### config.mk
export PLATFORM = ihp-sg13g2
export DESIGN_NAME = regfile_mp
export DESIGN_NICKNAME = d
export VERILOG_FILES = /design/src/rtl/regfile_mp.sv
export SDC_FILE = /design/constraint.sdc
export NUM_CORES = 2
export LEC_CHECK = 0
export BUFFER_PORTS_ARGS = -buffer_cell sg13g2_buf_2
export CAP_MARGIN = 20
export CORE_MARGIN = 25
export CORE_UTILIZATION = 30
export DETAILED_ROUTE_END_ITERATION = 10
export SYNTH_ARGS = -nofsm -noshare
export SYNTH_HDL_FRONTEND = slang
export SYNTH_SLANG_ARGS = --single-unit
### constraint.sdc
create_clock -name clk -period 1.6 [get_ports clk]
set_clock_uncertainty 0.2 [all_clocks]
set_input_delay 0.32 -clock clk [delete_from_list [all_inputs] [get_ports clk]]
set_output_delay 0.32 -clock clk [all_outputs]
set_load 0.05 [all_outputs]
### src/rtl/regfile_mp.sv
// regfile_mp: multi-read-port register file with per-register pending-write scoreboard
// Ports:
//   clk                    rising-edge clock for all state
//   rst                    asynchronous, active-low reset
//   rd_addr  [NUM_RD*AW]   read addresses, port k at [k*AW +: AW]
//   rd_data  [NUM_RD*DATA_W] registered read data, port k at [k*DATA_W +: DATA_W]
//   rd_busy  [NUM_RD]      registered busy flag of the register read on port k
//   wr_en/wr_addr/wr_data  writeback port; a write also clears the busy bit
//   alloc_en/alloc_addr    marks a destination register as pending
//   any_busy               OR of all scoreboard bits
// Build option: define REGFILE_BYPASS_EN for write-through forwarding of the
// same-edge write data and post-update busy bit onto the read ports.
module regfile_mp #(
    parameter int DATA_W   = 32,
    parameter int DEPTH    = 32,
    parameter int NUM_RD   = 2,
    parameter int ZERO_REG = 1,
    localparam int AW      = $clog2(DEPTH)
) (
    input  logic                     clk,
    input  logic                     rst,
    input  logic [NUM_RD*AW-1:0]     rd_addr,
    output logic [NUM_RD*DATA_W-1:0] rd_data,
    output logic [NUM_RD-1:0]        rd_busy,
    input  logic                     wr_en,
    input  logic [AW-1:0]            wr_addr,
    input  logic [DATA_W-1:0]        wr_data,
    input  logic                     alloc_en,
    input  logic [AW-1:0]            alloc_addr,
    output logic                     any_busy
);
    logic [DATA_W-1:0]        regs [DEPTH];
    logic [DEPTH-1:0]         busy;
    logic [DEPTH-1:0]         busy_nxt;
    logic                     wr_ok;
    logic                     alloc_ok;
    logic [AW-1:0]            ra;
    logic                     zero;
    logic [NUM_RD*DATA_W-1:0] rd_data_nxt;
    logic [NUM_RD-1:0]        rd_busy_nxt;

    // Clear is applied before set so a same-cycle alloc of the written
    // register leaves it pending for the newer producer.
    always_comb begin
        wr_ok    = wr_en && !(ZERO_REG != 0 && wr_addr == '0);
        alloc_ok = alloc_en && !(ZERO_REG != 0 && alloc_addr == '0);
        busy_nxt = busy;
        if (wr_en) busy_nxt[wr_addr] = 1'b0;
        if (alloc_ok) busy_nxt[alloc_addr] = 1'b1;
    end

    always_comb begin
        rd_data_nxt = '0;
        rd_busy_nxt = '0;
        ra          = '0;
        zero        = 1'b0;
        for (int k = 0; k < NUM_RD; k++) begin
            ra   = rd_addr[k*AW +: AW];
            zero = ZERO_REG != 0 && ra == '0;
`ifdef REGFILE_BYPASS_EN
            rd_data_nxt[k*DATA_W +: DATA_W] = zero ? '0 : (wr_ok && wr_addr == ra) ? wr_data : regs[ra];
            rd_busy_nxt[k] = busy_nxt[ra];
`else
            rd_data_nxt[k*DATA_W +: DATA_W] = zero ? '0 : regs[ra];
            rd_busy_nxt[k] = busy[ra];
`endif
        end
    end

    always_ff @(posedge clk or negedge rst) begin
        if (!rst) begin
            for (int i = 0; i < DEPTH; i++) regs[i] <= DATA_W'(i);
            busy    <= '0;
            rd_data <= '0;
            rd_busy <= '0;
        end else begin
            if (wr_ok) regs[wr_addr] <= wr_data;
            busy    <= busy_nxt;
            rd_data <= rd_data_nxt;
            rd_busy <= rd_busy_nxt;
        end
    end

    assign any_busy = |busy;
endmodule

==> impl_metrics.yaml <==
sta:
  hold_viol: 0
  fmax_ghz: 0.5618
  layout_min_cycle_time_ns: 1.780
  maxSlewViolCount: 0
  timing.final.ws_setup_ns: -0.1801
  tightest_slew_ns: 0.4356
  maxSlewHeadroom_pct: 82.63
  rsz0062_at_grt: "true"
  hold-worst-slack_ns: 0.08699
  finalSetupViolCount: 3
  finalCritPeriodShare_pct: 111.3
  drv_fanout: 1
route:
  route.detailed.drc: 0
  num_vias: 39850
  vias_per_cell: 7.801
  firstDrtPassIters: 5
  wl_per_cell_um: 55.11
  final_antenna_net_count: 0
  initialDrtViolationCount: 2656
  routed_wirelength_um: 281500
finish:
  synthToLayoutAreaGrowth_pct: 20.15
  nNetsFinal: 5156
  drive_above_1_share_pct: 21.24
  antenna_cells: 0
worst_setup_path:
  critPathKind: "flip-flop to primary output"
  cp-end-kind: "primary output"
  arrival_ns: 1.26
  startpoint: "busy[17]$_DFF_PN0_"
  crit_path_top_delay_cell: "or2_2"
  cpPeakStageDelay_ns: 0.20
  crit_fanout: 3
  worst_r2r_path_depth: 5
  r2r-end: "rd_data[6]$_DFF_PN0_"
  r2r_start: "regs[678]$_DFFE_PN0P_"
  cp_cell_sequence: "nor4_2 > nand4_1 > or2_2 > buf_8"
  r2r_setup_slack_ns: 0.29
  start_kind: "flip-flop"
  required_ns: 1.08
clocking:
  cts_max_path_buffers: 4
  cts_sinks: 1090
  cts_buffers: 186
  path_clk_slew_ns: 0.03
  cts_tree: "done"
  cts.htree.levels: 5
  clk_latency_ns: 0.43
  cts_root_buf: "buf_16"
global_routing:
  grt_pass1_vias: 41760
  grt_pass1_wl_um: 392800
  antenna_found_initial: 8
  grt_usage_pct: 8.484
  grt.overflow.total: 0
  grt_max_degree: 17
floorplan:
  rows: 157
  start_util_pct: 30.22
  die_w_um: 647.0
  core-area_um2: 353800
  io_pins: 123
  die_h_um: 647.0
  tapCellCount: 0
  fp.dieArea_um2: 418600
synthesis:
  synth_top_area_share_pct: 49.95
  synth_seq_cells: 1090
  avgSynthCellArea_um2: 26.32
  synth_cell_types: 34
  yosys_warnings: 1
  syn_area_um2: 106900
  synth_nets: 4118
  synth_top_area_cell: "dfrbpq_1"
  ys.flop_type: "dfrbpq_1"
  syn-instance-count: 4062
  yosys-top-cells-area: "dfrbpq_1 50%, mux2_1 19%, mux4_1 17%"
  synth-seq-area-share_pct: 49.95
placed_design:
  dp_worst_setup_slack_ns: -0.5252
  portBuffers: 122
  place.gp.congestion: 0.4883
  hpwl_um: 217000
power_and_ir_drop:
  leakagePower_nw: 15340
  irDropWorstVdd_mv: 17.21
  power_density_nw_per_um2: 662.9
min_path:
  whs_path_depth: 3
  hold_path_end: "regs[20]$_DFFE_PN0P_"
  hold_class: "primary input to flip-flop"
  hp-start: "wr_data[20]"
outcome:
  failed_checks: "fanout limit, setup timing"
  status: "complete, but fails checks"
run:
  cap_violations: 0
==> cell usage in the layout, fill, tap and decap left out, types with 22 or more instances in the layout <==
master,Yosys,final
dlygate4sd3_1,0,45
buf_2,61,308
buf_16,9,279
a22oi_1,150,150
buf_1,157,467
o21ai_1,167,167
nor2_1,76,75
mux2_1,1095,1095
inv_1,48,48
a21oi_1,78,78
dfrbpq_1,1090,1077
buf_8,175,333
and2_1,22,22
nand2_1,190,190
buf_4,90,106
nand2b_1,30,30
mux4_1,470,470
==> worst max-delay path: cells and delay by family, from the launching register on <==
| kind | cells | cell delay, ns |
|---|---|---|
| simple gates | 3 | 0.54 |
| flops | 1 | 0.19 |
| buf+inv | 1 | 0.10 |
==> report_power, final <==
part	internal (mW)	switching, mW
clock	17.8	8.87
sequential	43.9	2.90
combinational	6.93	4.75
total	68.6	16.5
==> final cells by class <==
cell class | count | area (µm²)
flip-flops and latches | 1090 | 53420
multi-input cells | 2427 | 45770
clock buffers | 196 | 8891
repair buffers | 1342 | 20080
inverters | 53 | 301.2
fillers | 20800 | 225300
==> metal layers <==
layer   global-route usage, %  vias up  wire, µm
Metal1                      -    18780         -
Metal2                  19.83    19990    141000
Metal4                 0.2167       34      8849
Metal5                0.03379        -       528
Metal3                  14.33     1045    131100
==> state kept, by name, indices dropped and copies added (netlist names) <==
register,flops
busy,32
rd_busy,2
regs,992
rd_data,64
==> how the worst max path moves through the flow <==
stage | endpoint | cells after the start | slack, ns
6_report | any_busy | 4 | -0.18
5_1_grt | any_busy | 4 | -0.32
4_1_cts | any_busy | 4 | -0.28
3_5_place_dp | rd_data[25]$_DFF_PN0_ | 10 | -0.53
3_3_place_gp | rd_data[6]$_DFF_PN0_ | 9 | -0.35
2_1_floorplan | rd_data[29]$_DFF_PN0_ | 7 | 0.15
==> timing repair <==
item | CTS | global route
hold buffers | 45 | 1
hold endpoints to repair | 270 | 2
setup endpoints to repair | 3 | 22
gates resized for setup | 22 | 7
setup buffers | 2 | 4
cloned | 0 | 0
pin swaps | 5 | 6
==> cells by family after synthesis <==
kind of cell	synth area share (%)
multiplexers	35.33
buffers and inverters	7.330
AND/OR/NAND/NOR	3.447
flip-flops	49.95
AO/OA/AOI/OAI	3.944
==> cell usage after synthesis (all sizes together), types with 21 or more instances <==
| master | n |
|---|---|
| mux2 | 1095 |
| dfrbpq | 1090 |
| buf | 492 |
| mux4 | 470 |
| nand2 | 197 |
| o21ai | 167 |
| a22oi | 150 |
| nor2 | 92 |
| a21oi | 78 |
| inv | 53 |
| nand2b | 31 |
| and2 | 22 |
| nor3 | 21 |
==> per-stage QoR <==
step                      TNS, ns  utilization, %  instance area (µm²)  std cells  power, mW
after global placement     -21.57           33.53               118600       4859      58.11
final                     -0.2271           36.31               128500       5108      85.16
after floorplan                 0               -               106900       4062      53.91
after global routing      -0.3222           36.31               128500       5108      87.28
after detailed placement   -32.69           33.54               118700       4862      58.38
after CTS                 -0.3509           36.29               128400       5105      84.99
No activity file was read; power rests on OpenSTA's default activity.
